Note: the PDK is modified. The flow below ran on IHP SG13G2 with a modified .lib file, in which the cells' delays, pin capacitances and power were randomly rescaled. The results are therefore not those of the original IHP SG13G2. The other PDK files (.lef, .gds, wire RC) are unchanged.

[config.mk]
export PLATFORM = ihp-sg13g2
export DESIGN_NAME = pw_entry_ctrl
export DESIGN_NICKNAME = d
export VERILOG_FILES = /design/src/rtl/pw_entry_ctrl.sv
export SDC_FILE = /design/constraint.sdc
export NUM_CORES = 1
export LEC_CHECK = 0
export BUFFER_PORTS_ARGS = -buffer_cell sg13g2_buf_2
export CAP_MARGIN = 40
export CORE_ASPECT_RATIO = 1.2
export CORE_UTILIZATION = 58
export CTS_CLUSTER_DIAMETER = 80
export DETAILED_ROUTE_END_ITERATION = 7
export LIB_FILES = /design/modified/sg13g2_stdcell_typ_1p20V_25C.lib
export PLACE_DENSITY = 0.79
export SYNTH_ARGS = -nofsm -noshare
export SYNTH_HDL_FRONTEND = slang
export SYNTH_SLANG_ARGS = --single-unit
[constraint.sdc]
create_clock -name clkin -period 1.5 [get_ports clkin]
set_input_delay 0 -clock clkin [delete_from_list [all_inputs] [get_ports clkin]]
set_output_delay 0 -clock clkin [all_outputs]
set_load 0.1 [all_outputs]
[src/rtl/pw_entry_ctrl.sv]
// Password keypad sequencer. Turns debounced button levels into single press
// events, collects a four-digit code, compares it with a secret, enforces an
// inter-digit timeout and locks the keypad after repeated failures.
module pw_entry_ctrl #(
  parameter logic [7:0]  CODE        = 8'hE4,        // digit0 in [1:0]
  parameter int unsigned TIMEOUT_CYC = 50_000_000,   // idle cycles allowed between digits
  parameter int unsigned MAX_FAIL    = 3,            // failures before lockout (1..3)
  parameter int unsigned LOCK_CYC    = 250_000_000   // lockout duration
) (
  input  logic       clkin,
  input  logic       reset,      // asynchronous, active low
  input  logic       a_pb,
  input  logic       b_pb,
  input  logic       c_pb,
  input  logic       d_pb,
  output logic       unlock,
  output logic       fail,
  output logic       locked,
  output logic [1:0] fail_cnt,
  output logic [4:0] OUT
);

  localparam int unsigned TMO_W = (TIMEOUT_CYC > 1) ? $clog2(TIMEOUT_CYC) : 1;
  localparam int unsigned LCK_W = (LOCK_CYC > 1) ? $clog2(LOCK_CYC) : 1;

  localparam logic [TMO_W-1:0] TMO_LAST = TMO_W'(TIMEOUT_CYC - 1);
  localparam logic [LCK_W-1:0] LCK_LAST = LCK_W'(LOCK_CYC - 1);
  localparam logic [1:0]       FAIL_MAX = 2'(MAX_FAIL);

  localparam logic [4:0] OUT_IDLE  = 5'd0;
  localparam logic [4:0] OUT_GRANT = 5'd12;
  localparam logic [4:0] OUT_DENY  = 5'b10001;
  localparam logic [4:0] OUT_LOCK  = 5'b11111;

  typedef enum logic [2:0] {
    S_IDLE,
    S_ENTRY,
    S_GRANT,
    S_DENY,
    S_LOCK
  } state_t;

  // Button levels packed so that bit index equals digit value.
  logic [3:0] lvl;
  logic [3:0] prev_q;
  logic [3:0] rise;

  assign lvl  = {d_pb, c_pb, b_pb, a_pb};
  assign rise = lvl & ~prev_q;

  logic       press_d, press_q;
  logic       valid_d, valid_q;
  logic [1:0] digit_d, digit_q;

  // Classify this cycle's rising levels into a press event and its digit.
  // NOTE: every signal written here gets a value on every path, otherwise a latch is inferred.
  always_comb begin
    press_d = |rise;
    // A press is only meaningful when the rising button is the only one down.
    valid_d = $onehot(rise) && ((lvl & ~rise) == 4'b0000);
    digit_d = 2'd0;
    case (rise)
      4'b0001: digit_d = 2'd0;
      4'b0010: digit_d = 2'd1;
      4'b0100: digit_d = 2'd2;
      4'b1000: digit_d = 2'd3;
      default: digit_d = 2'd0;
    endcase
  end

  // Edge-detect history and the registered press event; these run in every
  // state so a button held across a busy period never fires afterwards.
  // NOTE: sequential state uses non-blocking assignments so all flops update together.
  always_ff @(posedge clkin or negedge reset) begin
    if (!reset) begin
      prev_q  <= 4'b0000;
      press_q <= 1'b0;
      valid_q <= 1'b0;
      digit_q <= 2'd0;
    end else begin
      prev_q  <= lvl;
      press_q <= press_d;
      valid_q <= valid_d;
      digit_q <= digit_d;
    end
  end

  state_t           state_q;
  logic [1:0]       idx_q;
  logic             mism_q;
  logic [TMO_W-1:0] tmo_q;
  logic [LCK_W-1:0] lock_cnt_q;
  logic             unlock_q;
  logic             fail_q;
  logic             locked_q;
  logic [1:0]       fail_cnt_q;
  logic [4:0]       out_q;

  // An invalid press always counts as a wrong digit. In IDLE idx_q is zero,
  // so the same slice selects digit0.
  logic       digit_wrong;
  logic       mism_next;
  logic [1:0] fail_inc;

  assign digit_wrong = !valid_q || (digit_q != CODE[{idx_q, 1'b0} +: 2]);
  assign mism_next   = mism_q | digit_wrong;
  assign fail_inc    = (fail_cnt_q == FAIL_MAX) ? fail_cnt_q : fail_cnt_q + 2'd1;

  // Entry sequencer with registered status outputs.
  always_ff @(posedge clkin or negedge reset) begin
    if (!reset) begin
      state_q    <= S_IDLE;
      idx_q      <= 2'd0;
      mism_q     <= 1'b0;
      tmo_q      <= '0;
      lock_cnt_q <= '0;
      unlock_q   <= 1'b0;
      fail_q     <= 1'b0;
      locked_q   <= 1'b0;
      fail_cnt_q <= 2'd0;
      out_q      <= OUT_IDLE;
    end else begin
      unlock_q <= 1'b0;
      fail_q   <= 1'b0;

      case (state_q)
        S_IDLE: begin
          out_q <= OUT_IDLE;
          if (press_q) begin
            mism_q  <= digit_wrong;
            idx_q   <= 2'd1;
            tmo_q   <= '0;
            state_q <= S_ENTRY;
          end
        end

        S_ENTRY: begin
          out_q <= {3'b000, idx_q};
          // A press in the expiry cycle wins over the timeout.
          if (press_q) begin
            tmo_q <= '0;
            if (idx_q == 2'd3) begin
              idx_q   <= 2'd0;
              mism_q  <= 1'b0;
              state_q <= mism_next ? S_DENY : S_GRANT;
            end else begin
              idx_q  <= idx_q + 2'd1;
              mism_q <= mism_next;
            end
          end else if (tmo_q == TMO_LAST) begin
            tmo_q   <= '0;
            idx_q   <= 2'd0;
            mism_q  <= 1'b0;
            state_q <= S_DENY;
          end else begin
            tmo_q <= tmo_q + TMO_W'(1);
          end
        end

        S_GRANT: begin
          unlock_q   <= 1'b1;
          out_q      <= OUT_GRANT;
          fail_cnt_q <= 2'd0;
          state_q    <= S_IDLE;
        end

        S_DENY: begin
          fail_q     <= 1'b1;
          out_q      <= OUT_DENY;
          fail_cnt_q <= fail_inc;
          if (fail_inc == FAIL_MAX) begin
            // Raise locked together with the fail pulse so it covers the
            // whole lockout window.
            locked_q   <= 1'b1;
            lock_cnt_q <= '0;
            state_q    <= S_LOCK;
          end else begin
            state_q <= S_IDLE;
          end
        end

        S_LOCK: begin
          if (lock_cnt_q == LCK_LAST) begin
            lock_cnt_q <= '0;
            fail_cnt_q <= 2'd0;
            locked_q   <= 1'b0;
            out_q      <= OUT_IDLE;
            state_q    <= S_IDLE;
          end else begin
            lock_cnt_q <= lock_cnt_q + LCK_W'(1);
            locked_q   <= 1'b1;
            out_q      <= OUT_LOCK;
          end
        end

        default: begin
          state_q <= S_IDLE;
        end
      endcase
    end
  end

  assign unlock   = unlock_q;
  assign fail     = fail_q;
  assign locked   = locked_q;
  assign fail_cnt = fail_cnt_q;
  assign OUT      = out_q;

endmodule

[ihp-sg13g2_excerpts/config.mk]
# From ihp-sg13g2/config.mk (excerpt)
# The design's config.mk overrides what is set with ?=.
export DONT_USE_CELLS += \
sg13g2_lgcp_1 \
sg13g2_sighold \
sg13g2_slgcp_1 \
sg13g2_dfrbp_2
export IO_PLACER_V ?= Metal2
export IO_PLACER_H ?= Metal3
export CORE_MARGIN ?= 17.5
export PLACE_DENSITY ?= 0.65
export MIN_ROUTING_LAYER    ?= Metal2
export MAX_ROUTING_LAYER    ?= Metal5
[ihp-sg13g2_excerpts/tech.lef]
# From ihp-sg13g2/lef/sg13g2_tech.lef (excerpt)
LAYER Metal1
  TYPE ROUTING ;
  DIRECTION HORIZONTAL ;
  PITCH 0.42 ;
  WIDTH 0.16 ;
END Metal1
LAYER Metal2
  TYPE ROUTING ;
  DIRECTION VERTICAL ;
  PITCH 0.48 ;
  WIDTH 0.20 ;
END Metal2
LAYER Metal3
  TYPE ROUTING ;
  DIRECTION HORIZONTAL ;
  PITCH 0.42 ;
  WIDTH 0.20 ;
END Metal3
LAYER Metal4
  TYPE ROUTING ;
  DIRECTION VERTICAL ;
  PITCH 0.48 ;
  WIDTH 0.20 ;
END Metal4
LAYER Metal5
  TYPE ROUTING ;
  DIRECTION HORIZONTAL ;
  PITCH 0.42 ;
  WIDTH 0.20 ;
END Metal5
# From ihp-sg13g2/lef/sg13g2_stdcell.lef (excerpt)
SITE CoreSite
  CLASS CORE ;
  SIZE 0.48 BY 3.78 ;
END CoreSite
[ihp-sg13g2_excerpts/setRC.tcl]
# From ihp-sg13g2/setRC.tcl (excerpt)
# kohm/um and pF/um, for estimates until the routed wires are extracted.
set_layer_rc -layer Metal2 -resistance 2.53519E-03 -capacitance 1.69121E-04
set_layer_rc -layer Metal3 -resistance 1.54329E-03 -capacitance 1.82832E-04
set_layer_rc -layer Metal4 -resistance 6.31424E-04 -capacitance 1.66454E-04
set_layer_rc -layer Metal5 -resistance 6.84051E-04 -capacitance 8.57431E-05
set_wire_rc -signal -resistance 2.07259E-03 -capacitance 1.73072E-04
set_wire_rc -clock -resistance 2.48603E-03 -capacitance 1.44812E-04
[ihp-sg13g2_excerpts/modified/cells.lib]
/* modified .lib (not the original values) */
/* Excerpt of the modified library that the flow read. Cells: for some kinds of gate, the type with
   the most instances after synthesis of the first run. Some cells of the worst setup path after
   synthesis of the first run are included. Delay tables are given for some arcs of that path, cut
   to the rows and columns near its slews and loads. The other tables are samples, cut to their
   first index points. Other cells, attributes and tables are omitted. */
/* /design/modified/sg13g2_stdcell_typ_1p20V_25C.lib (modified) */
library (sg13g2_stdcell_typ_1p20V_25C) {
  delay_model : table_lookup;
  capacitive_load_unit (1,pf);
  leakage_power_unit : "1pW";
  time_unit : "1ns";
  voltage_unit : "1V";
  nom_voltage : 1.2;
  power_lut_template (POWER_7x7ds1) {
    variable_1 : input_transition_time;
    variable_2 : total_output_net_capacitance;
  }
  lu_table_template (TIMING_DELAY_7x7ds1) {
    variable_1 : input_net_transition;
    variable_2 : total_output_net_capacitance;
  }
  power_lut_template (passive_POWER_7x1ds1) {
    variable_1 : input_transition_time;
  }
  cell (sg13g2_a21oi_1) {
    area : 9.072;
    cell_leakage_power : 52.6594;
    pin (Y) {
      direction : "output";
      function : "!((A1*A2)+B1)";
      max_capacitance : 0.3;
      timing () {
        related_pin : "A2";
        timing_sense : negative_unate;
        timing_type : combinational;
        cell_rise (TIMING_DELAY_7x7ds1) {
          index_1 ("0.0186, 0.0966");
          index_2 ("0.001, 0.0234");
          values ( \
            "0.0521982, 0.177128", \
            "0.0789683, 0.208655" \
          );
        }
      }
    }
    pin (A1) {
      direction : "input";
      capacitance : 0.00295364;
      rise_capacitance : 0.0029262;
      fall_capacitance : 0.00298108;
    }
    pin (A2) {
      direction : "input";
      capacitance : 0.0029885;
      rise_capacitance : 0.0030339;
      fall_capacitance : 0.0029431;
    }
    pin (B1) {
      direction : "input";
      capacitance : 0.00282072;
      rise_capacitance : 0.00288982;
      fall_capacitance : 0.00275163;
    }
  }
  cell (sg13g2_and2_1) {
    area : 9.072;
    cell_leakage_power : 70.1811;
    pin (X) {
      direction : "output";
      function : "(A*B)";
      max_capacitance : 0.3;
      timing () {
        related_pin : "A";
        timing_sense : positive_unate;
        timing_type : combinational;
        cell_rise (TIMING_DELAY_7x7ds1) {
          index_1 ("0.0186, 0.0966, 0.174");
          index_2 ("0.001, 0.0234, 0.039");
          values ( \
            "0.0596677, 0.121574, 0.160907", \
            "0.0886385, 0.151421, 0.190685", \
            "0.10765, 0.171176, 0.210643" \
          );
        }
      }
    }
    pin (A) {
      direction : "input";
      capacitance : 0.00300022;
      rise_capacitance : 0.00300236;
      fall_capacitance : 0.00299807;
    }
    pin (B) {
      direction : "input";
      capacitance : 0.00299262;
      rise_capacitance : 0.00305561;
      fall_capacitance : 0.00292963;
    }
  }
  cell (sg13g2_buf_1) {
    area : 7.2576;
    cell_leakage_power : 54.0553;
    pin (X) {
      direction : "output";
      function : "A";
      max_capacitance : 0.3;
    }
    pin (A) {
      direction : "input";
      capacitance : 0.00271607;
      rise_capacitance : 0.00275128;
      fall_capacitance : 0.00268086;
    }
  }
  cell (sg13g2_buf_4) {
    area : 14.5152;
    pin (X) {
      direction : "output";
      function : "A";
      max_capacitance : 1.2;
      timing () {
        related_pin : "A";
        timing_sense : positive_unate;
        timing_type : combinational;
        cell_fall (TIMING_DELAY_7x7ds1) {
          index_1 ("0.0186, 0.0966");
          index_2 ("0.001, 0.0936");
          values ( \
            "0.0524535, 0.106383", \
            "0.0838699, 0.138646" \
          );
        }
      }
    }
    pin (A) {
      direction : "input";
      capacitance : 0.00444258;
      rise_capacitance : 0.00463104;
      fall_capacitance : 0.00425413;
    }
  }
  cell (sg13g2_dfrbpq_1) {
    area : 48.9888;
    cell_leakage_power : 403.308;
    pin (Q) {
      direction : "output";
      function : "IQ";
      max_capacitance : 0.3;
      timing () {
        related_pin : "CLK";
        timing_sense : non_unate;
        timing_type : rising_edge;
        cell_rise (TIMING_DELAY_7x7ds1) {
          index_1 ("0.0186, 0.0966");
          index_2 ("0.001, 0.0234");
          values ( \
            "0.114108, 0.161736", \
            "0.141535, 0.189582" \
          );
        }
      }
    }
    pin (CLK) {
      direction : "input";
      capacitance : 0.00285277;
      rise_capacitance : 0.00305843;
      fall_capacitance : 0.00261283;
      internal_power () {
        rise_power (passive_POWER_7x1ds1) {
          index_1 ("0.0186, 0.0966");
          values ( \
            "0.0110468, 0.0106605" \
          );
        }
      }
    }
    pin (D) {
      direction : "input";
      capacitance : 0.00146221;
      rise_capacitance : 0.00145182;
      fall_capacitance : 0.00147261;
    }
    pin (RESET_B) {
      direction : "input";
      capacitance : 0.00523926;
      rise_capacitance : 0.00524949;
      fall_capacitance : 0.00523073;
    }
    ff (IQ,IQN) {
      clear : "RESET_B'";
      clocked_on : "CLK";
      next_state : "D";
    }
  }
  cell (sg13g2_inv_1) {
    area : 5.4432;
    cell_leakage_power : 31.5016;
    pin (Y) {
      direction : "output";
      function : "!(A)";
      max_capacitance : 0.3;
      timing () {
        related_pin : "A";
        timing_sense : negative_unate;
        timing_type : combinational;
        cell_rise (TIMING_DELAY_7x7ds1) {
          index_1 ("0.0186, 0.0966");
          index_2 ("0.001, 0.0234, 0.039");
          values ( \
            "0.0137783, 0.0568809, 0.0858518", \
            "0.0266884, 0.0853439, 0.115469" \
          );
        }
      }
    }
    pin (A) {
      direction : "input";
      capacitance : 0.00229396;
      rise_capacitance : 0.00233536;
      fall_capacitance : 0.00225257;
    }
  }
  cell (sg13g2_nand2_1) {
    area : 7.2576;
    cell_leakage_power : 38.9979;
    pin (Y) {
      direction : "output";
      function : "!(A*B)";
      max_capacitance : 0.3;
      internal_power () {
        related_pin : "B";
        rise_power (POWER_7x7ds1) {
          index_1 ("0.0186, 0.0966");
          index_2 ("0.001, 0.0234");
          values ( \
            "0.00197569, 0.00212513", \
            "0.00182118, 0.00198725" \
          );
        }
      }
    }
    pin (A) {
      direction : "input";
      capacitance : 0.00308795;
      rise_capacitance : 0.00313257;
      fall_capacitance : 0.00304332;
    }
    pin (B) {
      direction : "input";
      capacitance : 0.00318659;
      rise_capacitance : 0.00331275;
      fall_capacitance : 0.00306041;
    }
  }
  cell (sg13g2_nand4_1) {
    area : 10.8864;
    pin (Y) {
      direction : "output";
      function : "!(A*B*C*D)";
      max_capacitance : 0.3;
      timing () {
        related_pin : "B";
        timing_sense : negative_unate;
        timing_type : combinational;
        cell_fall (TIMING_DELAY_7x7ds1) {
          index_1 ("0.0186, 0.0966, 0.174, 0.3294, 0.6408");
          index_2 ("0.001, 0.0234");
          values ( \
            "0.0519929, 0.181915", \
            "0.0708863, 0.205294", \
            "0.0843413, 0.227464", \
            "0.103783, 0.267784", \
            "0.131145, 0.334698" \
          );
        }
      }
    }
    pin (A) {
      direction : "input";
      capacitance : 0.003072;
      rise_capacitance : 0.00310564;
      fall_capacitance : 0.00303835;
    }
    pin (B) {
      direction : "input";
      capacitance : 0.00322106;
      rise_capacitance : 0.00332447;
      fall_capacitance : 0.00311765;
    }
    pin (C) {
      direction : "input";
      capacitance : 0.0032411;
      rise_capacitance : 0.00335811;
      fall_capacitance : 0.0031241;
    }
    pin (D) {
      direction : "input";
      capacitance : 0.00320929;
      rise_capacitance : 0.00333976;
      fall_capacitance : 0.00307884;
    }
  }
  cell (sg13g2_nor2_1) {
    area : 7.2576;
    cell_leakage_power : 60.5342;
    pin (Y) {
      direction : "output";
      function : "!(A+B)";
      max_capacitance : 0.3;
    }
    pin (A) {
      direction : "input";
      capacitance : 0.00294946;
      rise_capacitance : 0.00292181;
      fall_capacitance : 0.0029771;
    }
    pin (B) {
      direction : "input";
      capacitance : 0.00283149;
      rise_capacitance : 0.00290299;
      fall_capacitance : 0.00275998;
    }
  }
  cell (sg13g2_nor4_2) {
    area : 21.7728;
    pin (Y) {
      direction : "output";
      function : "!(A+B+C+D)";
      max_capacitance : 0.6;
      timing () {
        related_pin : "A";
        timing_sense : negative_unate;
        timing_type : combinational;
        cell_rise (TIMING_DELAY_7x7ds1) {
          index_1 ("0.0186, 0.0966");
          index_2 ("0.001, 0.0468");
          values ( \
            "0.0989716, 0.343641", \
            "0.121627, 0.366787" \
          );
        }
      }
    }
    pin (A) {
      direction : "input";
      capacitance : 0.00558611;
      rise_capacitance : 0.00552158;
      fall_capacitance : 0.00565064;
    }
    pin (B) {
      direction : "input";
      capacitance : 0.00554565;
      rise_capacitance : 0.00552882;
      fall_capacitance : 0.00556246;
    }
    pin (C) {
      direction : "input";
      capacitance : 0.0055019;
      rise_capacitance : 0.00552915;
      fall_capacitance : 0.00547465;
    }
    pin (D) {
      direction : "input";
      capacitance : 0.00536795;
      rise_capacitance : 0.00554712;
      fall_capacitance : 0.00518878;
    }
  }
  cell (sg13g2_o21ai_1) {
    area : 9.072;
    cell_leakage_power : 81.0496;
    pin (Y) {
      direction : "output";
      function : "!((A1+A2)*B1)";
      max_capacitance : 0.3;
      timing () {
        related_pin : "A1";
        timing_sense : negative_unate;
        timing_type : combinational;
        cell_rise (TIMING_DELAY_7x7ds1) {
          index_1 ("0.0186, 0.0966, 0.174");
          index_2 ("0.001, 0.0234, 0.039");
          values ( \
            "0.0474575, 0.158775, 0.234999", \
            "0.0676973, 0.181783, 0.258207", \
            "0.0808576, 0.201473, 0.278177" \
          );
        }
      }
      internal_power () {
        related_pin : "B1";
        rise_power (POWER_7x7ds1) {
          index_1 ("0.0186, 0.0966, 0.174");
          index_2 ("0.001, 0.0234, 0.039");
          values ( \
            "0.00210589, 0.0027445, 0.00273502", \
            "0.00191518, 0.002451, 0.00249946", \
            "0.00209956, 0.00227113, 0.00244068" \
          );
        }
      }
    }
    pin (A1) {
      direction : "input";
      capacitance : 0.00387728;
      rise_capacitance : 0.00398381;
      fall_capacitance : 0.00377076;
    }
    pin (A2) {
      direction : "input";
      capacitance : 0.00384169;
      rise_capacitance : 0.00405667;
      fall_capacitance : 0.00362671;
    }
    pin (B1) {
      direction : "input";
      capacitance : 0.00369107;
      rise_capacitance : 0.00379456;
      fall_capacitance : 0.00358759;
    }
  }
  cell (sg13g2_or2_1) {
    area : 9.072;
    cell_leakage_power : 76.9797;
    pin (X) {
      direction : "output";
      function : "(A+B)";
      max_capacitance : 0.3;
    }
    pin (A) {
      direction : "input";
      capacitance : 0.00298719;
      rise_capacitance : 0.00297575;
      fall_capacitance : 0.00299861;
    }
    pin (B) {
      direction : "input";
      capacitance : 0.00277952;
      rise_capacitance : 0.00284224;
      fall_capacitance : 0.00271678;
    }
  }
  cell (sg13g2_or4_1) {
    area : 14.5152;
    pin (X) {
      direction : "output";
      function : "(A+B+C+D)";
      max_capacitance : 0.3;
      timing () {
        related_pin : "C";
        timing_sense : positive_unate;
        timing_type : combinational;
        cell_fall (TIMING_DELAY_7x7ds1) {
          index_1 ("0.0186, 0.0966, 0.174");
          index_2 ("0.001, 0.0234, 0.039");
          values ( \
            "0.126341, 0.192187, 0.223951", \
            "0.145817, 0.212149, 0.243784", \
            "0.162056, 0.229036, 0.26071" \
          );
        }
      }
    }
    pin (A) {
      direction : "input";
      capacitance : 0.0031313;
      rise_capacitance : 0.00314723;
      fall_capacitance : 0.00311536;
    }
    pin (B) {
      direction : "input";
      capacitance : 0.00302155;
      rise_capacitance : 0.00306402;
      fall_capacitance : 0.00297909;
    }
    pin (C) {
      direction : "input";
      capacitance : 0.00298191;
      rise_capacitance : 0.0030436;
      fall_capacitance : 0.00292024;
    }
    pin (D) {
      direction : "input";
      capacitance : 0.00288257;
      rise_capacitance : 0.00300875;
      fall_capacitance : 0.00275639;
    }
  }
  cell (sg13g2_xnor2_1) {
    area : 14.5152;
    cell_leakage_power : 83.7498;
    pin (Y) {
      direction : "output";
      function : "!(A^B)";
      max_capacitance : 0.3;
      timing () {
        related_pin : "A";
        timing_sense : non_unate;
        timing_type : combinational;
        cell_rise (TIMING_DELAY_7x7ds1) {
          index_1 ("0.0186, 0.0966");
          index_2 ("0.001, 0.0234, 0.039");
          values ( \
            "0.0402531, 0.137947, 0.204497", \
            "0.060634, 0.161751, 0.22857" \
          );
        }
      }
    }
    pin (A) {
      direction : "input";
      capacitance : 0.00539692;
      rise_capacitance : 0.00542878;
      fall_capacitance : 0.00536506;
    }
    pin (B) {
      direction : "input";
      capacitance : 0.00488478;
      rise_capacitance : 0.00490523;
      fall_capacitance : 0.00486433;
    }
  }
}
Results with the modified .lib:
# --- The excerpt's cells in the synthesized netlist of the first run ---
synth_cell_usage:
  columns: ["cell", "count", "area_um2"]
  rows:
  - ["dfrbpq_1", 77, 3772.1]
  - ["o21ai_1", 63, 571.5]
  - ["nand2_1", 46, 333.8]
  - ["nor2_1", 42, 304.8]
  - ["nand4_1", 30, 326.6]
  - ["a21oi_1", 30, 272.2]
  - ["inv_1", 30, 163.3]
  - ["buf_1", 22, 159.7]
  - ["and2_1", 9, 81.6]
  - ["or2_1", 8, 72.6]
  - ["xnor2_1", 6, 87.1]
  - ["buf_4", 4, 58.1]
  - ["nor4_2", 3, 65.3]
  - ["or4_1", 3, 43.5]
  - ["other types (16)", 153, 1578.0]
  - ["all cells", 526, 7890.3]

# --- Cell delays on the worst setup path before layout of the first run ---
# Ideal clock, no wire load.
synth_path_start:
  path_kind: "register to register"
  launch_clock_arrival_ns: 0.0000
synth_arcs:
  columns: ["cell", "pins", "edges", "input_slew_ns", "fanout", "load_cap_pF", "arc_delay_ns"]
  rows:
  - ["dfrbpq_1", "CLK->Q", "rise->rise", 0.0000, 7, 0.0217, 0.1516]
  - ["nand4_1", "B->Y", "rise->fall", 0.0706, 1, 0.0042, 0.0839]
  - ["buf_4", "A->X", "fall->fall", 0.0664, 7, 0.0268, 0.0869]
  - ["nor4_2", "A->Y", "fall->rise", 0.0307, 8, 0.0256, 0.2337]
  - ["nand4_1", "B->Y", "rise->fall", 0.2456, 1, 0.0042, 0.1155]
  - ["buf_4", "A->X", "fall->fall", 0.0818, 7, 0.0238, 0.0914]
  - ["or4_1", "C->X", "fall->fall", 0.0293, 1, 0.0029, 0.1347]
  - ["a21oi_1", "A2->Y", "fall->rise", 0.0319, 1, 0.0014, 0.0593]
synth_path_end:
  arrival_time_ns: 0.9569
  required_time_ns: 1.4091
  path_slack_ns: 0.4522

Results with the modified .lib:
==> results.toml, run 1 <==
[outcome]
status = "finished, violations left"
violations = "max-fanout violations"

[route]
drc = 0
wl_per_cell_um = 23.2
vias = 4008
drtAntennaViolNets = 0
drt_first_pass_iters = 6
metal3WireLength_mm = 5.13
drt-metal2-wl_mm = 7.57
wl_mm = 13.5
viasPerCell = 6.90
dr_wl_metal4_um = 754
drtIter0Drc = 244

[sta]
slew_headroom_pct = 86.5
fin_crit_ns = 1.33
hold_viol = 0
drv_fanout = 1
rsz0062_at_grt = "false"
worst_slew_pin_slew_ns = 0.339
clock.fmax_ghz = 0.755
period_share_pct = 88.4
skew_ns = 0.00522
fin_ws_ns = 0.175
final.setup.tns_ns = 0
setup_viol = 0
hold_slack_ns = 0.104
finalMaxSlewViolations = 0

[global_routing]
grt_max_degree = 17
grt_pass1_vias = 3738
grt_first_pass_wirelength_mm = 22.6
gr-total-overflow = 0
gr-usage-all-layers_pct = 8.38
antenna_found_initial = 0

[cts]
numCtsBuffers = 17
insertion_delay_ns = 0.30
cts_resized = 0
cts.sinks = 77
cts_max_level = 4
cts_tree = "done"
cts_buffer_depth = 2
cts_root_buf = "buf_4"
clk_pin_slew_worst_paths_ns = 0.03

[logic_synthesis]
netlist_area_sq_um = 7890
syn-num-nets = 532
syn_inst = 526
syn_area_per_cell_sq_um = 15.0
ys_seq_area_share_pct = 47.8
yosysUniqueCellTypes = 30
ys_warn_count = 1
synth-seq-cells = 77

[floorplan]
start_util_pct = 59.6
core_sq_um = 13200
die_h_um = 163
taps = 0
ioPinCount = 16
row_count = 33
dieArea_sq_um = 23000
die_x_um = 141

[critical_path]
critPathKind = "flop to flop"
end_kind = "flop"
critPathRequiredTime_ns = 1.70
startpoint_type = "flop"
reg2reg_slack_ns = 0.17
cp.arrival_ns = 1.53
cp_max_fo = 7

[finish]
final_cell_mix = "dfrbpq_1 (77), o21ai_1 (63), nand2_1 (46), buf_1 (45), nor2_1 (42)"
final_cells = 581
final_common_cell = "dfrbpq_1"
diodes = 0
area_growth_pct = 8.99
finalNetCount = 586
drive_gt1_share_pct = 7.23
nFillCells = 655

[placed_design]
numPortBuffers = 15
dp.cells = 556
dpl.hpwl_mm = 10.0
pre_cts_ws_ns = 0.188
gp_congestion = 0.463

[hold_path]
hold_path.class = "input pin to flop"

[run]
maxCapViolations = 0

[power_and_ir_drop]
p_leak_nw = 247
peakVddDrop_mv = 9.98
p_per_area_nw_per_um2 = 652
registers in the layout (all words and copies together), names as in the netlist:
register,flops
prev_q,4
unlock,1
tmo_q,26
valid_q,1
digit_q,2
OUT,4
mism_q,1
lock_cnt_q,28
idx_q,2
locked,1
state_q,3
press_q,1
fail_cnt,2
fail,1
where the power goes:
group,switching [W],total (W),internal (W)
combinational,0.000718,0.00100,0.000283
clock,0.000562,0.00144,0.000873
sequential,0.000134,0.00317,0.00304
total,0.00141,0.00561,0.00419
Yosys cell counts:
cell type / n / area, sq um
dfrbpq_1: 77 / 3770
o21ai_1: 63 / 572
nand2_1: 46 / 334
nor2_1: 42 / 305
nand3_1: 40 / 363
a21oi_1: 30 / 272
inv_1: 30 / 163
nand4_1: 30 / 327
buf_1: 22 / 160
nor3_1: 17 / 154
nor4_1: 15 / 163
a22oi_1: 14 / 152
nand2b_1: 14 / 127
nor2b_1: 14 / 127
and2_1: 9 / 81.6
and3_1: 8 / 102
or2_1: 8 / 72.6
a21o_1: 7 / 88.9
buf_2: 6 / 54.4
xnor2_1: 6 / 87.1
and4_1: 5 / 72.6
buf_4: 4 / 58.1
nand3b_1: 4 / 50.8
xor2_1: 4 / 58.1
nor4_2: 3 / 65.3
or4_1: 3 / 43.5
or3_1: 2 / 25.4
a21oi_2: 1 / 14.5
a221oi_1: 1 / 14.5
nor2_2: 1 / 10.9
worst paths after layout:
path / endpoint / start / cells past startpoint
max reg2reg: lock_cnt_q[13] / lock_cnt_q[0] / 7
min: prev_q[0] / a_pb / 2
max: lock_cnt_q[13] / lock_cnt_q[0] / 7
max in group asynchronous: lock_cnt_q[27] / reset / 4
min in group asynchronous: prev_q[1] / reset / 2
min reg2reg: OUT[1] / OUT[1] / 2
final cells by class:
cell class	count	area (sq um)	area share [%]
Multi-Input combinational cell	387	3680	42.8
Sequential cell	77	3770	43.9
Inverter	30	163	1.90
Clock buffer	20	419	4.87
Timing Repair Buffer	67	562	6.54
logic make-up after synthesis:
family                    count (synthesis)  synth area share [%]
DFF                                      77                  47.8
and+or+nand+nor                         261                  30.7
xor gates and xnor gates                 10                  1.84
AOI/OAI and AO/OA                       116                  14.1
buffers and inverters                    62                  5.52
layer usage:
metal   GRT usage [%]  vias up  part of all wire [%]
Metal5              0        -                     0
Metal4          0.441        0                   5.6
Metal3           11.2      153                    38
Metal2           23.3     1816                    56
Metal1              -     2039                     -
worst max-delay path: stages, from the launching register on:
cell and delay [ns]:
dfrbpq_1 0.17, nand4_1 0.19, nor3_1 0.24, nand4_1 0.25
buf_1 0.14, buf_1 0.11, nand4_1 0.05, a22oi_1 0.07
stage by stage:
| stage | utilization [%] | cell area [sq um] | power (W) |
|---|---|---|---|
| after floorplan | - | 7890 | 0.00393 |
| after global placement | 61.2 | 8100 | 0.00415 |
| after detailed placement | 61.2 | 8100 | 0.00418 |
| after CTS | 65.0 | 8600 | 0.00563 |
| after global routing | 65.0 | 8600 | 0.00581 |
| final | 65.0 | 8600 | 0.00561 |
timing repair:
item	CTS	global route
hold endpoints to repair	12	0
hold buffers	5	0
setup buffers	0	0
endpoints found under the setup margin	0	0
Power figures use the tool's default switching activity.
==> run 2: changes to the inputs <==
- CORE_UTILIZATION: 58 -> 35
- PLACE_DENSITY: 0.79 -> 0.52
- SKIP_CTS_REPAIR_TIMING: not set -> 1
Results with the modified .lib:
==> run 2 against run 1 <==
Clock-buffer cell count stayed put. The flow still finishes with violations (max-fanout violations). Largest cell class unchanged. Register-to-register slack improved by 0.097 ns. Global-route usage decreased by 2.4 points. Cell count is 1.0% higher. Via count decreased by 1.4%. Maximum frequency grew 7.9%.
==> results.toml, run 2 (synthesis results as in run 1) <==
[floorplan]
dieArea_sq_um = 34300
ioPinCount = 16
start_util_pct = 35.5
row_count = 43
core_sq_um = 22200
taps = 0
die_h_um = 199
die_x_um = 172

[route]
vias = 3950
drt_first_pass_iters = 4
drtAntennaViolNets = 0
drtIter0Drc = 208
drc = 0
wl_mm = 14.5
wl_per_cell_um = 24.7
viasPerCell = 6.73

[critical_path]
crit_chain = "nand4_1 > nor4_2 > buf_1 > and3_1 > nand4_1 > a22oi_1"
reg2reg_slack_ns = 0.27
critPathRequiredTime_ns = 1.66
end_kind = "flop"
cp_top_family = "simple AND/OR/NAND/NOR gates"
cp_max_fo = 7
r2r_start = "lock_cnt_q[0]"
critPathKind = "flop to flop"
cpPeakStageDelay_ns = 0.24
crit_buf_inv = 1
startpoint_type = "flop"
path_common_cell = "nand4_1"
rr_endpoint = "lock_cnt_q[17]"
r2r_cells = 6
critPathSlowestCell = "nor4_2"
cp.arrival_ns = 1.39

[sta]
period_share_pct = 81.9
slew_headroom_pct = 87.0
final.setup.tns_ns = 0
finalMaxSlewViolations = 0
skew_ns = 0.00704
rsz0062_at_grt = "false"
drv_fanout = 1
hold_viol = 0
setup_viol = 0
worst_slew_pin_slew_ns = 0.327
fin_crit_ns = 1.23
clock.fmax_ghz = 0.814

[cts]
cts_tree = "done"
cts_buffer_depth = 2
cts.sinks = 77
numCtsBuffers = 17
clk_pin_slew_worst_paths_ns = 0.02
insertion_delay_ns = 0.27
cts_max_level = 4
cts_root_buf = "buf_8"

[hold_path]
hold_path.class = "input pin to flop"
hold_path_startpoint = "d_pb"
holdPathEnd = "prev_q[3]"
hold_path_depth = 2

[power_and_ir_drop]
p_leak_nw = 665
p_sw_w = 0.00160
p_seq_share_pct = 47.9
peakVddDrop_mv = 18.8
p_comb_share_pct = 15.3
p_sw_share_pct = 24.2
report.power.total_w = 0.00663
intPower_w = 0.00503
power.clock.fraction_pct = 36.9
p_per_area_nw_per_um2 = 736

[global_routing]
antenna_found_initial = 0
gr-usage-all-layers_pct = 5.98
grt_max_degree = 17
grt_first_pass_wirelength_mm = 23.5
gr-total-overflow = 0
grt_pass1_vias = 3799

[finish]
nFillCells = 1396
area_growth_pct = 14.1
largest_reg_flops = 28
diodes = 0
final_common_cell = "dfrbpq_1"
top_regs = "lock_cnt_q (28), tmo_q (26)"
final_cell_mix = "dfrbpq_1 (77), o21ai_1 (63), buf_1 (51), nand2_1 (46), nor2_1 (42)"
drive_gt1_share_pct = 7.16
finalNetCount = 592
largest_register = "lock_cnt_q"

[placed_design]
numPortBuffers = 15
dpl.hpwl_mm = 11.0
gp_congestion = 0.458

[outcome]
violations = "max-fanout violations"
status = "finished, violations left"

[run]
maxCapViolations = 0
==> run 2: cell count changes in the layout (fill, tap and decap cells not counted), sizes merged <==
cell  previous run  this run
buf             82        88
==> run 2: metal layers <==
layer	wire length [um]	vias to the layer above	track usage [%]
Metal3	5740	59	8.56
Metal1	-	2050	-
Metal2	8520	1841	16.0
Metal5	0	-	0
Metal4	261	0	0.0912
==> run 2: area by class of cell <==
type	count	area [sq um]	share of cell area, %
clock buffers	20	777	8.62
inverters	30	163	1.81
repair buffers	73	611	6.79
multi-input cells	387	3680	40.9
flip-flops and latches	77	3770	41.9
==> run 2: power by group through the flow <==
stage	registers (W)	clock network [W]	logic, W
global placement	0.00319	0	0.00100
floorplan	0.00341	0	0.000525
finish	0.00317	0.00244	0.00101
CTS	0.00318	0.00249	0.00102
global route	0.00320	0.00256	0.00111
detailed placement	0.00320	0	0.00101
==> run 2: worst max path at each step <==
stage          slack [ns]     startpoint              to  cells after the start
2_1_floorplan        0.45  lock_cnt_q[0]  lock_cnt_q[26]                      7
3_3_place_gp         0.27  lock_cnt_q[0]     fail_cnt[1]                      6
3_5_place_dp         0.27  lock_cnt_q[0]  lock_cnt_q[23]                      7
4_1_cts              0.28  lock_cnt_q[0]  lock_cnt_q[12]                      7
5_1_grt              0.18  lock_cnt_q[0]  lock_cnt_q[12]                      7
6_report             0.27  lock_cnt_q[0]  lock_cnt_q[17]                      6
==> run 2: metrics by stage <==
stage          cell area (sq um)  worst slack (ns)  std cells  hold WS [ns]  utilization (%)
2_1_floorplan               7890             0.452        526        0.0235                -
3_3_place_gp                8150             0.271        562        0.0875             36.6
3_5_place_dp                8150             0.268        562        0.0885             36.6
4_1_cts                     8930             0.277        582        -0.209             40.1
5_1_grt                     9010             0.180        587         0.114             40.5
6_report                    9010             0.272        587         0.138             40.5
==> run 3: changes to the inputs <==
- clock period: 1.5 -> 1.2 ns (I/O delays scaled with it)
Results with the modified .lib:
==> run 3 against run 2 <==
The run still ends with max-fanout violations unresolved. Highest routed layer is now Metal5. Register-to-register slack worse by 0.18 ns. Sequential cell count unchanged. Die area is the same. Global-route usage is 0.13 points higher. Critical path type unchanged. Cell count up 2.2%. Clock power rose by 25%. Largest power group unchanged. Sequential power rose by 25%. Design area up 1.6%. Wire length is 1.9% higher.
==> results.toml, run 3 (synthesis results as in run 1) <==
[cts]
cts_max_level = 4
insertion_delay_ns = 0.27
numCtsBuffers = 17
cts_buffer_depth = 2
cts.sinks = 77
cts_tree = "done"
cts_root_buf = "buf_8"
clk_pin_slew_worst_paths_ns = 0.02

[finish]
drive_gt1_share_pct = 8.17
diodes = 0
largest_reg_flops = 28
top_regs = "lock_cnt_q (28), tmo_q (26)"
final_cell_mix = "dfrbpq_1 (77), o21ai_1 (63), buf_1 (59), nand2_1 (46), nor2_1 (42)"
finalNetCount = 605
largest_register = "lock_cnt_q"
area_growth_pct = 15.9
final_cells = 600
final_common_cell = "dfrbpq_1"

[power_and_ir_drop]
p_leak_nw = 661
p_per_area_nw_per_um2 = 910
peakVddDrop_mv = 22.4

[floorplan]
taps = 0
core_sq_um = 22200
row_count = 43
dieArea_sq_um = 34300
die_h_um = 199
start_util_pct = 35.5
ioPinCount = 16
die_x_um = 172

[sta]
hold_slack_ns = 0.134
period_share_pct = 92.7
worst_slew_pin_slew_ns = 0.246
fin_crit_ns = 1.11
slew_headroom_pct = 90.2
clock.fmax_ghz = 0.899
final.setup.tns_ns = 0
drv_fanout = 1
finalMaxSlewViolations = 0
setup_viol = 0
rsz0062_at_grt = "false"
fin_ws_ns = 0.0882
skew_ns = 0.00856
hold_viol = 0

[critical_path]
r2r_cells = 6
crit_end = "tmo_q[24]"
r2r_start = "tmo_q[13]"
end_kind = "flop"
reg2reg_slack_ns = 0.09
startpoint_type = "flop"
cp.arrival_ns = 1.29
critPathKind = "flop to flop"
crit_start = "tmo_q[13]"
critPathRequiredTime_ns = 1.38
rr_endpoint = "tmo_q[24]"
cp_max_fo = 4

[placed_design]
dpl.hpwl_mm = 11.2
gp_congestion = 0.470
dp.cells = 574
numPortBuffers = 15
pre_cts_ws_ns = 0.0436

[route]
drc = 0
drtIter0Drc = 198
drtAntennaViolNets = 0
wl_per_cell_um = 24.7
vias = 4005
viasPerCell = 6.68
drt_first_pass_iters = 4
wl_mm = 14.8

[outcome]
violations = "max-fanout violations"
status = "finished, violations left"

[global_routing]
grt_first_pass_wirelength_mm = 24.2
gr-usage-all-layers_pct = 6.11
grt_pass1_vias = 3898
gr-total-overflow = 0
grt_max_degree = 17
antenna_found_initial = 0

[hold_path]
hold_path.class = "input pin to flop"

[run]
maxCapViolations = 0
-- run 3: changes by cell type in the layout (fill, tap and decap cells not counted), sizes merged --
| cell | before | now |
|---|---|---|
| buf | 88 | 101 |
-- run 3: per-stage QoR --
step           cell area (sq um)  util (%)  total power (W)
2_1_floorplan               7890         -          0.00492
3_3_place_gp                8260      37.2          0.00529
3_5_place_dp                8260      37.2          0.00531
4_1_cts                     9040      40.7          0.00839
5_1_grt                     9150      41.1          0.00862
6_report                    9150      41.1          0.00833
-- run 3: worst max-delay path, stage by stage, from the launching register on --
cell      delay, ns
dfrbpq_1       0.15
nand4_1        0.16
nor4_2         0.27
buf_1          0.13
nand2_1        0.08
a21o_1         0.13
a21o_1         0.10
-- run 3: how the worst min path moves through the flow --
stage,start,depth (start not counted),slack [ns],end
CTS,b_pb,1,-0.20,prev_q[1]
global placement,b_pb,1,0.09,prev_q[1]
finish,b_pb,2,0.13,prev_q[1]
floorplan,a_pb,0,0.02,prev_q[0]
global route,b_pb,2,0.11,prev_q[1]
detailed placement,b_pb,1,0.09,prev_q[1]
-- run 3: final cells by class --
type                       count  area, sq um
multi-input combinational    387         3700
timing repair buffer          86          740
clock buffer                  20          777
sequential                    77         3770
fill                        1380        13100
inverter                      30          163
-- run 3: power by group --
part | total [W] | internal [W] | switching, W
Clock | 0.00304 | 0.00212 | 0.000919
Combinational | 0.00133 | 0.000390 | 0.000938
Sequential | 0.00396 | 0.00380 | 0.000159
-- run 3: routing by layer --
| metal | global-route usage (%) | up-vias | wire (um) |
|---|---|---|---|
| Metal3 | 8.47 | 97 | 5770 |
| Metal1 | - | 2076 | - |
| Metal5 | 0 | - | 11 |
| Metal4 | 0 | 4 | 393 |
| Metal2 | 16.8 | 1828 | 8620 |
